`config.mk`:
```
export PLATFORM = ihp-sg13g2
export DESIGN_NAME = seq_detect_moore_flat
export DESIGN_NICKNAME = d
export VERILOG_FILES = /design/src/rtl/seq_detect_moore_pkg.sv /design/src/rtl/seq_detect_moore_if.sv /design/src/rtl/seq_detect_moore_next.sv /design/src/rtl/seq_detect_moore.sv /design/src/flat_wrapper.sv
export SDC_FILE = /design/constraint.sdc
export NUM_CORES = 1
export LEC_CHECK = 0
export ABC_CLOCK_PERIOD_IN_PS = 3520
export BUFFER_PORTS_ARGS = -buffer_cell sg13g2_buf_2
export CORE_MARGIN = 30
export CORE_UTILIZATION = 45
export CTS_BUF_LIST = sg13g2_buf_8 sg13g2_buf_16
export CTS_CLUSTER_SIZE = 4
export DETAILED_ROUTE_END_ITERATION = 12
export PLACE_DENSITY = 0.73
export SETUP_SLACK_MARGIN = 0.5
export SYNTH_ARGS = -nofsm -noshare
export SYNTH_HDL_FRONTEND = slang
export SYNTH_SLANG_ARGS = --single-unit
```
`constraint.sdc`:
```
create_clock -name clk -period 3.52 [get_ports clk]
set_clock_uncertainty 0.05 [all_clocks]
set_input_delay 0.176 -clock clk [delete_from_list [all_inputs] [get_ports clk]]
set_output_delay 0.176 -clock clk [all_outputs]
set_load 0.005 [all_outputs]
```
`src/rtl/seq_detect_moore_pkg.sv`:
```
// Shared helpers for the serial sequence detector: state width, KMP prefix test,
// and parameter legality predicates.
package seq_detect_pkg;

  function automatic int unsigned state_w(input int unsigned pat_w);
    return $clog2(pat_w + 1);
  endfunction

  function automatic bit pat_w_ok(input int unsigned pat_w);
    return (pat_w >= 2) && (pat_w <= 16);
  endfunction

  function automatic bit cnt_w_ok(input int unsigned cnt_w);
    return (cnt_w >= 1) && (cnt_w <= 32);
  endfunction

  // Pattern is MSB-aligned in 16 bits, so character i of the string is bit 15-i.
  function automatic logic pat_bit(input logic [15:0] pat, input int unsigned i);
    logic [15:0] t;
    t = pat << i;
    return t[15];
  endfunction

  // True when the length-k prefix equals the suffix of (P[0..s-1], x).
  function automatic logic prefix_match(input logic [15:0] pat, input int unsigned s,
                                        input logic x, input int unsigned k);
    logic ok;
    ok = 1'b1;
    if (k == 0) return 1'b1;
    for (int unsigned i = 0; i < 16; i++) begin
      if ((i + 1 < k) && (pat_bit(pat, i) != pat_bit(pat, s - k + 1 + i))) ok = 1'b0;
    end
    if (pat_bit(pat, k - 1) != x) ok = 1'b0;
    return ok;
  endfunction

endpackage

```
`src/rtl/seq_detect_moore_if.sv`:
```
// Control/data bundle for seq_detect_moore; master drives samples, slave is the detector.
interface seq_detect_moore_if
  import seq_detect_pkg::*;
#(
  parameter int unsigned PAT_W = 4,
  parameter int unsigned CNT_W = 8
);
  localparam int unsigned SW = state_w(PAT_W);

  logic             en;
  logic             x;
  logic             pat_load;
  logic [PAT_W-1:0] pat_in;
  logic             cnt_clr;
  logic             y;
  logic [SW-1:0]    state;
  logic [CNT_W-1:0] match_cnt;

  modport master (
    output en, x, pat_load, pat_in, cnt_clr,
    input  y, state, match_cnt
  );

  modport slave (
    input  en, x, pat_load, pat_in, cnt_clr,
    output y, state, match_cnt
  );
endinterface

```
`src/rtl/seq_detect_moore_next.sv`:
```
// Combinational KMP next-state: longest pattern prefix that is a suffix of (P[0..s-1], x).
module seq_detect_next
  import seq_detect_pkg::*;
#(
  parameter int unsigned PAT_W   = 4,
  parameter bit          OVERLAP = 1'b1
) (
  input  logic [PAT_W-1:0]          pattern,
  input  logic [state_w(PAT_W)-1:0] s,
  input  logic                      x,
  output logic [state_w(PAT_W)-1:0] nxt
);
  localparam int unsigned SW = state_w(PAT_W);
  localparam logic [SW-1:0] FULL = SW'(PAT_W);

  logic [15:0] pat16;
  logic        hit;

  always_comb begin
    pat16 = 16'(pattern) << (16 - PAT_W);
    nxt   = '0;
    hit   = 1'b0;
    if ((s == FULL) && !OVERLAP) begin
      nxt = (x == pattern[PAT_W-1]) ? SW'(1) : '0;
    end else begin
      // Scan k from PAT_W down to 0; the first (longest) hit wins, k=0 always hits.
      for (int unsigned j = 0; j <= PAT_W; j++) begin
        if (!hit && (PAT_W - j <= 32'(s) + 1) &&
            prefix_match(pat16, 32'(s), x, PAT_W - j)) begin
          nxt = SW'(PAT_W - j);
          hit = 1'b1;
        end
      end
    end
  end
endmodule

```
`src/rtl/seq_detect_moore.sv`:
```
// Moore serial sequence detector with runtime pattern, overlap mode and saturating match count.
module seq_detect_moore
  import seq_detect_pkg::*;
#(
  parameter int unsigned      PAT_W   = 4,
  parameter logic [PAT_W-1:0] PAT_RST = PAT_W'(4'b1011),
  parameter bit               OVERLAP = 1'b1,
  parameter int unsigned      CNT_W   = 8
) (
  input logic               clk,
  input logic               rst,
  seq_detect_moore_if.slave bus
);
  localparam int unsigned SW = state_w(PAT_W);
  localparam logic [SW-1:0] FULL = SW'(PAT_W);

  if (!pat_w_ok(PAT_W)) begin : g_bad_pat_w
    $error("seq_detect_moore: PAT_W must be in 2..16");
  end
  if (!cnt_w_ok(CNT_W)) begin : g_bad_cnt_w
    $error("seq_detect_moore: CNT_W must be in 1..32");
  end

  logic [PAT_W-1:0] pat_q;
  logic [SW-1:0]    s_q;
  logic [SW-1:0]    nxt;
  logic [CNT_W-1:0] cnt_q;

  seq_detect_next #(
    .PAT_W   (PAT_W),
    .OVERLAP (OVERLAP)
  ) u_next (
    .pattern (pat_q),
    .s       (s_q),
    .x       (bus.x),
    .nxt     (nxt)
  );

  // pat_load overrides en and suppresses the count for that cycle.
  always_ff @(posedge clk or negedge rst) begin
    if (!rst) begin
      pat_q <= PAT_RST;
      s_q   <= '0;
      cnt_q <= '0;
    end else begin
      if (bus.pat_load) begin
        pat_q <= bus.pat_in;
        s_q   <= '0;
      end else if (bus.en) begin
        s_q <= nxt;
      end

      if (bus.cnt_clr)
        cnt_q <= '0;
      else if (bus.en && !bus.pat_load && (nxt == FULL) && (cnt_q != '1))
        cnt_q <= cnt_q + CNT_W'(1);
    end
  end

  assign bus.y         = (s_q == FULL);
  assign bus.state     = s_q;
  assign bus.match_cnt = cnt_q;
endmodule
```
`src/flat_wrapper.sv`:
```
// flat-port wrapper written by rule: the top's interface ports become plain ports
module seq_detect_moore_flat import seq_detect_pkg::*;
#(
  parameter int unsigned      PAT_W   = 4,
  parameter logic [PAT_W-1:0] PAT_RST = PAT_W'(4'b1011),
  parameter bit               OVERLAP = 1'b1,
  parameter int unsigned      CNT_W   = 8
)
  (clk, rst, bus_en, bus_x, bus_pat_load, bus_pat_in, bus_cnt_clr, bus_y, bus_state, bus_match_cnt);
  seq_detect_moore_if #(.PAT_W(PAT_W), .CNT_W(CNT_W)) bus_i ();
  input logic clk;
  input logic rst;
  input wire logic [$bits(bus_i.en)-1:0] bus_en;
  input wire logic [$bits(bus_i.x)-1:0] bus_x;
  input wire logic [$bits(bus_i.pat_load)-1:0] bus_pat_load;
  input wire logic [$bits(bus_i.pat_in)-1:0] bus_pat_in;
  input wire logic [$bits(bus_i.cnt_clr)-1:0] bus_cnt_clr;
  output wire logic [$bits(bus_i.y)-1:0] bus_y;
  output wire logic [$bits(bus_i.state)-1:0] bus_state;
  output wire logic [$bits(bus_i.match_cnt)-1:0] bus_match_cnt;
  assign bus_i.en = bus_en;
  assign bus_i.x = bus_x;
  assign bus_i.pat_load = bus_pat_load;
  assign bus_i.pat_in = bus_pat_in;
  assign bus_i.cnt_clr = bus_cnt_clr;
  assign bus_y = bus_i.y;
  assign bus_state = bus_i.state;
  assign bus_match_cnt = bus_i.match_cnt;
  seq_detect_moore #(.PAT_W(PAT_W), .PAT_RST(PAT_RST), .OVERLAP(OVERLAP), .CNT_W(CNT_W)) u_core (.clk(clk), .rst(rst), .bus(bus_i));
endmodule
```
==> flow_metrics.tcl, run 1 <==
set metrics [dict create \
    status "finished, final reports clean" \
    post_route_drc 0 \
    finalWorstPathRequiredPeriod_ns 1.714 \
    globalRouteTotalUtil 0.03725 \
    cp_slowest_stage_delay_ns 0.23 \
    instances_no_fill 196 \
    p_total_w 0.0004589 \
    cp_cell_sequence "buf_1, buf_1, nand3b_1, a21o_1, a22oi_1, nand3_1, nor4_1, mux2_1" \
    global_route.peak_usage_layer "Metal2" \
    timing_hold_violations_final 0 \
    power_frac_comb 0.141 \
    wp_data_required_ns 3.49 \
    global_routing_usage_on_metal3 0.06397 \
    place.gp.congestion 0.5046 \
    seq_area_frac_synth 0.3220 \
    num-nets-final 207 \
    yosys_warnings 1 \
    clock_tree.buffer_depth 2 \
    antenna_found_initial 0 \
    cts_tree "done" \
    initial_core_util 0.4754 \
    maxCapViolations 0 \
    drt_pass1_iterations 4 \
    pins_over_their_fanout_limit 0 \
    criticalPathCategory "reg -> reg" \
    wl_per_instance_um 23.42 \
    pwr-share-seq 0.522 \
    postCtsResizedCells 0 \
    tritoncts.num_buffers 5 \
    worstHoldPathType "in -> reg" \
    worst_pin_slew_ns 0.2339 \
    grt_util_metal2 0.08744 \
    ant_nets 0 \
    floorplan.core_area_um2 4801 \
    io_buffers 21 \
    worst_hold_slack_ns 0.1211 \
    postPlaceCellArea_um2 2404 \
    die_area_um2 17220 \
    syn_nets 178 \
    die_w_um 131.2 \
    multi_input_comb_area_um2 1335 \
    regArea_um2 734.8 \
    max_freq_mhz 583.3 \
    n_antenna_cell 0 \
    dp.final_hpwl_um 3675 \
    maximum_number_of_pins_on_one_net_before_global_route_repair 9 \
    layout_worst_path_cycle_share 0.4870 \
    holdBufCountCts 0 \
    fill_count 289 \
    num_vias 1241 \
    grt_setup_unrepaired "no" \
    post_synth_num_cell_types 30 \
    cp_data_arrival_time_ns 1.68 \
    cts_root_buf "buf_8" \
    proportion_of_layout_cells_with_a_drive_suffix_above_1 0.1429 \
    cellPowerDensity_nw_per_um2 181.6 \
    cp-end-kind "flip-flop" \
    gr-total-overflow 0 \
    synthToLayoutAreaGrowth_pct 10.73 \
    syn-instance-count 168 \
    internal_power_w 0.0003665 \
    p_leak_nw 154.2 \
    route.detailed.vias_per_inst 6.332 \
    well_tap_count 0 \
    place.detailed.instances 190 \
    detailedRoute.firstIterationViolations 64 \
    first_pass_grt_wire_length_um 7488 \
    globalRoutemetal4Util 0 \
    setup_tns_ns 0 \
    clk_pin_slew_worst_paths_ns 0.03 \
    fp.dieH_um 131.2 \
    dominantRegCellSynth "dfrbpq_1" \
    drv_slew 0 \
    max-slew-margin-rel 0.9067 \
    netlist_area_um2 2283 \
    boundaryPins 22 \
    timing.critical_path.fanout_max 8 \
    finalSetupViolations 0 \
    finish.instance_area_um2 2527 \
    h_tree_lvl_count 2 \
    worst_skew_pair.late_latency_ns 0.14 \
    cpMostUsedCell "buf_1" \
    critical-path-slowest-cell "nor4_1" \
    fp-row-count 18 \
    ir_drop_uv 992.6 \
    first_global_vias 1211 \
    p_switching_w 0.00009224 \
    totalWireLength_um 4591 \
    clockPowerShare 0.337 \
    ys_seq_elements 15 \
    synthesized_area_per_cell_um2 13.59 \
    sw_frac_of_total 0.2010 \
    crit_path_start_kind "flip-flop" \
    post-cts-setup-buffers 0 \
    clkSinkCount 15 \
]
## cell families after synthesis
family	after synthesis	synth area share
flip-flops	15	0.3220
AND/OR/NAND/NOR	83	0.3299
multiplexers	8	0.06360
XOR/XNOR	3	0.01908
AO/OA/AOI/OAI	38	0.1725
buffers and inverters	21	0.09301
## final timing paths
check / from / endpoint / slack, ns / cells past startpoint
setup / recovery: u_core.bus.state[2] / u_core.bus.match_cnt[5] / 1.81 / 8
hold / removal: bus_pat_in[0] / u_core.pat_q[0] / 0.12 / 2
setup reg to reg: u_core.bus.state[2] / u_core.bus.match_cnt[5] / 1.81 / 8
hold reg to reg: u_core.pat_q[3] / u_core.pat_q[3] / 0.26 / 2
max in group asynchronous: rst / u_core.bus.match_cnt[6] / 2.88 / 2
min in group asynchronous: rst / u_core.bus.match_cnt[2] / 0.24 / 1
## state kept, by name, summed over array words and instances (netlist names)
register and count:
u_core.bus.match_cnt 8, u_core.pat_q 4, u_core.bus.state 3
## worst max-delay path: cells and delay by family, from the launching register on
| kind | cells | cell delay [ns] |
|---|---|---|
| AOI/OAI and AO/OA | 2 | 0.24 |
| buffers and inverters | 2 | 0.31 |
| DFF | 1 | 0.21 |
| muxes | 1 | 0.20 |
| and+or+nand+nor | 3 | 0.59 |
## placed cells by master, fill, tap and decap left out, drive strengths merged, types with 3 or more instances in the layout
cell type,n
buf,39
nor2b,9
and3,3
mux2,8
nand2b,6
and2,4
a21oi,15
a221oi,3
nor2,22
nor3,7
nand2,8
dfrbpq,15
nand3,8
a22oi,3
o21ai,11
and4,3
inv,10
a21o,6
nand4,7
## Yosys cell counts, types with 4 or more instances
cell | count | share of area
a21oi_1 | 14 | 0.056
nand3_1 | 8 | 0.032
nor2b_1 | 9 | 0.036
nand2b_1 | 6 | 0.024
nor2_1 | 21 | 0.067
a21o_1 | 6 | 0.033
nand4_1 | 7 | 0.033
inv_1 | 9 | 0.021
o21ai_1 | 11 | 0.044
and2_1 | 4 | 0.016
nand2_1 | 8 | 0.025
nor3_1 | 7 | 0.028
dfrbpq_1 | 15 | 0.32
mux2_1 | 8 | 0.064
## power by group through the flow
stage	Clock [W]	Combinational [W]	Sequential (W)
after global routing	0.000164	0.0000718	0.000240
after detailed placement	0	0.0000636	0.000241
after CTS	0.000157	0.0000639	0.000240
final	0.000154	0.0000647	0.000240
after floorplan	0	0.0000501	0.000240
after global placement	0	0.0000623	0.000241
## area by class of cell
cell class / count / area share
clock inverters: 1 / 0.002154
multi-input cells: 132 / 0.5284
inverters: 9 / 0.01938
repair buffers: 34 / 0.1127
flip-flops and latches: 15 / 0.2907
clock buffers: 5 / 0.04666
## routing by layer
metal   up-vias  routed length, µm
Metal1      658                  -
Metal2      560               2413
Metal3       23               2106
Metal4        0                 71
Metal5        -                  0
## through the flow
| stage | worst slack, ns | utilization |
|---|---|---|
| 2_1_floorplan | 2.202 | - |
| 3_3_place_gp | 1.917 | 0.5008 |
| 3_5_place_dp | 1.866 | 0.5008 |
| 4_1_cts | 1.857 | 0.5265 |
| 5_1_grt | 1.705 | 0.5265 |
| 6_report | 1.806 | 0.5265 |
Power figures use the tool's default switching activity.
==> run 2, diff against run 1 <==
--- a/config.mk
+++ b/config.mk
@@ -5,7 +5,7 @@
 export SDC_FILE = /design/constraint.sdc
 export NUM_CORES = 1
 export LEC_CHECK = 0
-export ABC_CLOCK_PERIOD_IN_PS = 3520
+export ABC_CLOCK_PERIOD_IN_PS = 1800
 export BUFFER_PORTS_ARGS = -buffer_cell sg13g2_buf_2
 export CORE_MARGIN = 30
 export CORE_UTILIZATION = 45
==> constraint.sdc (replaced) <==
create_clock -name clk -period 1.8 [get_ports clk]
set_clock_uncertainty 0.05 [all_clocks]
set_input_delay 0.09 -clock clk [delete_from_list [all_inputs] [get_ports clk]]
set_output_delay 0.09 -clock clk [all_outputs]
set_load 0.005 [all_outputs]
==> flow_metrics.tcl, run 2 (synthesis gave the netlist of run 1 again) <==
set metrics [dict create \
    h_tree_lvl_count 2 \
    worstHoldPathType "in -> reg" \
    maxCapViolations 0 \
    critical-path-slowest-cell "dfrbpq_2" \
    max_freq_mhz 702.9 \
    fill_count 257 \
    reg2reg_from "u_core.bus.state[0]" \
    clock_tree.buffer_depth 2 \
    setup_tns_ns 0 \
    clkSinkCount 15 \
    worst_skew_pair.late_latency_ns 0.14 \
    largest_register_ffs 8 \
    max-slew-margin-rel 0.9034 \
    reg2reg_to "u_core.bus.match_cnt[6]" \
    status "finished, final reports clean" \
    setup.worst_path.end "u_core.bus.match_cnt[6]" \
    layout_worst_path_cycle_share 0.7904 \
    die_area_um2 17220 \
    cts_tree "done" \
    timing.critical_path.fanout_max 6 \
    proportion_of_layout_cells_with_a_drive_suffix_above_1 0.2269 \
    maximum_number_of_pins_on_one_net_before_global_route_repair 9 \
    drv_slew 0 \
    cts_root_buf "buf_8" \
    cp-end-kind "flip-flop" \
    cp_cell_sequence "buf_8, nand2b_1, nand3_1, nand4_1, buf_1, a21oi_2, buf_1, nand4_1, mux2_1" \
    pwr-share-seq 0.506 \
    worst_pin_slew_ns 0.2423 \
    boundaryPins 22 \
    floorplan.core_area_um2 4801 \
    well_tap_count 0 \
    clk_pin_slew_worst_paths_ns 0.02 \
    pins_over_their_fanout_limit 0 \
    route.detailed.vias_per_inst 6.495 \
    n_antenna_cell 0 \
    internal_power_w 0.0007419 \
    ir_drop_uv 2753 \
    die_w_um 131.2 \
    totalWireLength_um 5333 \
    drt_pass1_iterations 4 \
    p_total_w 0.0009365 \
    clockPowerShare 0.325 \
    criticalPathCategory "reg -> reg" \
    p_leak_nw 142.5 \
    first_pass_grt_wire_length_um 8236 \
    place.gp.congestion 0.4871 \
    initial_core_util 0.4754 \
    path_buf_inv 3 \
    critical_path_depth 9 \
    wl_per_instance_um 24.69 \
    cellPowerDensity_nw_per_um2 331.9 \
    num_vias 1403 \
    crit_path_start_kind "flip-flop" \
    holdBufCountCts 0 \
    synthToLayoutAreaGrowth_pct 23.61 \
    finalSetupViolations 0 \
    globalRouteTotalUtil 0.04132 \
    io_buffers 21 \
    timing_hold_violations_final 0 \
    crit_startpoint "u_core.bus.state[0]" \
    finalWorstPathRequiredPeriod_ns 1.423 \
    detailedRoute.firstIterationViolations 68 \
    first_global_vias 1317 \
    wp_data_required_ns 1.77 \
    fp.dieH_um 131.2 \
    cp_slowest_stage_delay_ns 0.21 \
    post_route_drc 0 \
    num-nets-final 227 \
    layout.cells.most_common_list "buf_2 (25), buf_1 (23), nor2_1 (21)" \
    fp-row-count 18 \
    rr_worst_depth 9 \
    antenna_found_initial 0 \
    dp.final_hpwl_um 3727 \
    mostFrequentLayoutCell "buf_2" \
    p_switching_w 0.0001944 \
    sw_frac_of_total 0.2076 \
    worst_path_dominant_cell_family "simple AND/OR/NAND/NOR gates" \
    power_frac_comb 0.169 \
    cp_data_arrival_time_ns 1.39 \
    reg2reg_slack_ns 0.38 \
    gr-total-overflow 0 \
    tritoncts.num_buffers 5 \
    ant_nets 0 \
    grt_setup_unrepaired "yes" \
]
run 2: timing repair:
action / 4_1_cts / 5_1_grt
setup buffers: 17 / 4
hold endpoints to repair: 0 / 0
pin swaps: 10 / 9
setup endpoints to repair: 11 / 11
resized for setup: 19 / 3
run 2: per-stage QoR:
stage / util / hold slack (ns) / area [µm²] / setup slack (ns) / cells
after floorplan: - / 0.1122 / 2283 / 0.4845 / 168
after global placement: 0.5000 / 0.1725 / 2400 / 0.3266 / 189
after detailed placement: 0.5000 / 0.1749 / 2400 / 0.2429 / 189
after CTS: 0.5767 / 0.02743 / 2769 / 0.4359 / 212
after global routing: 0.5877 / 0.02806 / 2821 / 0.2954 / 216
final: 0.5877 / 0.03214 / 2821 / 0.3773 / 216
run 2: worst reg2reg max path, stage by stage, from the launching register on:
cell and delay [ns]:
dfrbpq_2 0.21, buf_8 0.09, nand2b_1 0.10, nand3_1 0.06, nand4_1 0.15, buf_1 0.12, a21oi_2 0.13, buf_1 0.11
nand4_1 0.11, mux2_1 0.16
run 2: how the worst min path moves through the flow:
stage | start | end | slack [ns] | cells past startpoint
3_5_place_dp | bus_pat_in[1] | u_core.pat_q[1] | 0.17 | 2
4_1_cts | bus_pat_in[1] | u_core.pat_q[1] | 0.03 | 2
6_report | bus_pat_in[1] | u_core.pat_q[1] | 0.03 | 2
5_1_grt | bus_pat_in[3] | u_core.pat_q[3] | 0.03 | 2
2_1_floorplan | bus_pat_in[1] | u_core.pat_q[1] | 0.11 | 1
3_3_place_gp | bus_pat_in[0] | u_core.pat_q[0] | 0.17 | 2
run 2: layout make-up:
type	count	area [µm²]	share of cell area
sequential	15	742.1	0.2630
clock buffer	5	117.9	0.04180
multi-input combinational	132	1381	0.4894
timing repair buffer	54	526.2	0.1865
inverter	9	48.99	0.01736
clock inverter	1	5.443	0.001929
run 2: power by group through the flow:
| stage | clock network [W] | logic [W] | registers [W] |
|---|---|---|---|
| 6_report | 0.000304 | 0.000158 | 0.000474 |
| 4_1_cts | 0.000310 | 0.000142 | 0.000473 |
| 3_3_place_gp | 0 | 0.000118 | 0.000475 |
| 5_1_grt | 0.000324 | 0.000172 | 0.000475 |
| 2_1_floorplan | 0 | 0.0000979 | 0.000469 |
| 3_5_place_dp | 0 | 0.000120 | 0.000476 |
run 2: metal layers:
metal,wire (µm),part of all wire,global-route usage
Metal5,15,0.0028,0
Metal2,2654,0.50,0.1034
Metal3,2308,0.43,0.06600
Metal4,354,0.066,0
==> run 3, diff against run 2 <==
--- a/config.mk
+++ b/config.mk
@@ -5,7 +5,7 @@
 export SDC_FILE = /design/constraint.sdc
 export NUM_CORES = 1
 export LEC_CHECK = 0
-export ABC_CLOCK_PERIOD_IN_PS = 1800
+export ABC_CLOCK_PERIOD_IN_PS = 1400
 export BUFFER_PORTS_ARGS = -buffer_cell sg13g2_buf_2
 export CORE_MARGIN = 30
 export CORE_UTILIZATION = 45
==> constraint.sdc (replaced) <==
create_clock -name clk -period 1.4 [get_ports clk]
set_clock_uncertainty 0.05 [all_clocks]
set_input_delay 0.07 -clock clk [delete_from_list [all_inputs] [get_ports clk]]
set_output_delay 0.07 -clock clk [all_outputs]
set_load 0.005 [all_outputs]
==> flow_metrics.tcl, run 3 (synthesis gave the netlist of run 1 again) <==
set metrics [dict create \
    status "finished, violations left" \
    failing_checks "setup timing" \
    worst_pin_slew_ns 0.2358 \
    wl_metal3_um 2567 \
    worstHoldPathType "in -> reg" \
    floorplan.core_area_um2 4801 \
    largest_register_ffs 8 \
    worst_hold_slack_ns 0.01476 \
    route.detailed.vias_per_inst 6.524 \
    ir_drop_uv 2866 \
    finalWorstPathRequiredPeriod_ns 1.454 \
    tritoncts.num_buffers 5 \
    gr-total-overflow 0 \
    cts_tree "done" \
    first_global_vias 1373 \
    pins_over_their_fanout_limit 0 \
    antenna_found_initial 0 \
    criticalPathCategory "reg -> reg" \
    wp_data_required_ns 1.37 \
    post_route_drc 0 \
    synthToLayoutAreaGrowth_pct 30.52 \
    reg2reg_from "u_core.bus.state[0]" \
    cts_root_buf "buf_8" \
    fp.dieH_um 131.2 \
    clkSinkCount 15 \
    initial_core_util 0.4754 \
    finalSetupViolations 4 \
    h_tree_lvl_count 2 \
    detailedRoute.firstIterationViolations 112 \
    maximum_number_of_pins_on_one_net_before_global_route_repair 9 \
    crit_path_start_kind "flip-flop" \
    timing.critical_path.fanout_max 5 \
    holdBufCountCts 0 \
    metal4_wirelength_um 440 \
    grt_setup_unrepaired "yes" \
    worst_hold_path.endpoint "u_core.pat_q[0]" \
    min_path_cells 2 \
    mostFrequentLayoutCell "buf_1" \
    place.gp.congestion 0.4951 \
    cp-end-kind "flip-flop" \
    globalRouteTotalUtil 0.04327 \
    hp-start "bus_pat_in[0]" \
    max-slew-margin-rel 0.9060 \
    drv_slew 0 \
    layout.cells.most_common_list "buf_1 (32), buf_2 (30), nor2_1 (19)" \
    clock_tree.buffer_depth 2 \
    timing_hold_violations_final 0 \
    worst_skew_pair.late_latency_ns 0.14 \
    fp-row-count 18 \
    cellPowerDensity_nw_per_um2 414.4 \
    io_buffers 21 \
    die_w_um 131.2 \
    totalWireLength_um 5951 \
    timing.final.ws_setup_ns -0.05433 \
    n_antenna_cell 0 \
    layout_worst_path_cycle_share 1.039 \
    reg2reg_to "u_core.bus.state[1]" \
    place.detailed.instances 194 \
    metal2_length_um 2941 \
    ant_nets 0 \
    clk_pin_slew_worst_paths_ns 0.02 \
    fill_count 258 \
    well_tap_count 0 \
    proportion_of_layout_cells_with_a_drive_suffix_above_1 0.2618 \
    p_leak_nw 135.2 \
    maxCapViolations 0 \
    reg2reg_slack_ns -0.05 \
    first_pass_grt_wire_length_um 8697 \
    max_freq_mhz 687.6 \
    drt_pass1_iterations 4 \
    p_total_w 0.001235 \
    rr_worst_depth 8 \
    dp.final_hpwl_um 4008 \
    num-nets-final 242 \
    instances_no_fill 233 \
    boundaryPins 22 \
    cp_data_arrival_time_ns 1.42 \
    die_area_um2 17220 \
    wl_per_instance_um 25.54 \
    num_vias 1520 \
]
## run 3: changes by cell type in the layout (fill, tap and decap cells not counted), sizes merged
cell and delta:
buf +15, inv +2
## run 3: worst max-delay path by stage
stage | startpoint | to | slack (ns) | cells after the start
2_1_floorplan | u_core.bus.state[0] | u_core.bus.match_cnt[5] | 0.09 | 7
3_3_place_gp | u_core.bus.state[0] | u_core.bus.state[1] | 0.02 | 7
3_5_place_dp | u_core.bus.state[2] | u_core.bus.match_cnt[3] | -0.008 | 8
4_1_cts | u_core.bus.state[0] | u_core.bus.match_cnt[3] | 0.03 | 8
5_1_grt | u_core.bus.state[0] | u_core.bus.state[0] | -0.08 | 9
6_report | u_core.bus.state[0] | u_core.bus.state[1] | -0.05 | 8
## run 3: what timing repair did
| item | CTS | global route |
|---|---|---|
| pin swaps | 16 | 19 |
| setup buffers | 16 | 15 |
| gates resized for setup | 17 | 9 |
| gates cloned | 0 | 0 |
| setup endpoints to repair | 12 | 11 |
## run 3: critical path, cell delays in order, from the launching register on
cell	delay (ns)
dfrbpq_2	0.22
buf_1	0.09
mux2_1	0.18
or2_1	0.15
buf_1	0.08
a21oi_1	0.11
nand4_1	0.22
a22oi_1	0.12
a21o_1	0.13
## run 3: power by group
| part | internal, W | switching [W] |
|---|---|---|
| logic | 0.000101 | 0.000120 |
| registers | 0.000596 | 0.0000172 |
| clock network | 0.000269 | 0.000131 |
## run 3: final cells by class
cell class                 instances  area, µm²  share of cell area
sequential                        15      743.9              0.2497
inverter                           9      48.99             0.01644
clock buffer                       5      117.9             0.03959
clock inverter                     3      16.33            0.005481
multi-input combinational        132       1401              0.4702
timing repair buffer              69      651.4              0.2186
## run 3: per-stage QoR
step / setup TNS (ns) / setup WS, ns / cell area, µm² / utilization
after floorplan: 0 / 0.08929 / 2342 / -
after global placement: 0 / 0.02406 / 2493 / 0.5193
after detailed placement: -0.007502 / -0.007502 / 2493 / 0.5193
after CTS: 0 / 0.03258 / 2843 / 0.5922
after global routing: -0.6228 / -0.08107 / 2979 / 0.6206
final: -0.1484 / -0.05433 / 2979 / 0.6206
## run 3: per-layer routing
layer   share of wire  GRT usage  up-vias
Metal5        0.00017          0        -
Metal4          0.074  0.0005221        2
Metal3           0.43    0.06925      101
Metal2           0.49     0.1075      684
Metal1              -          -      733
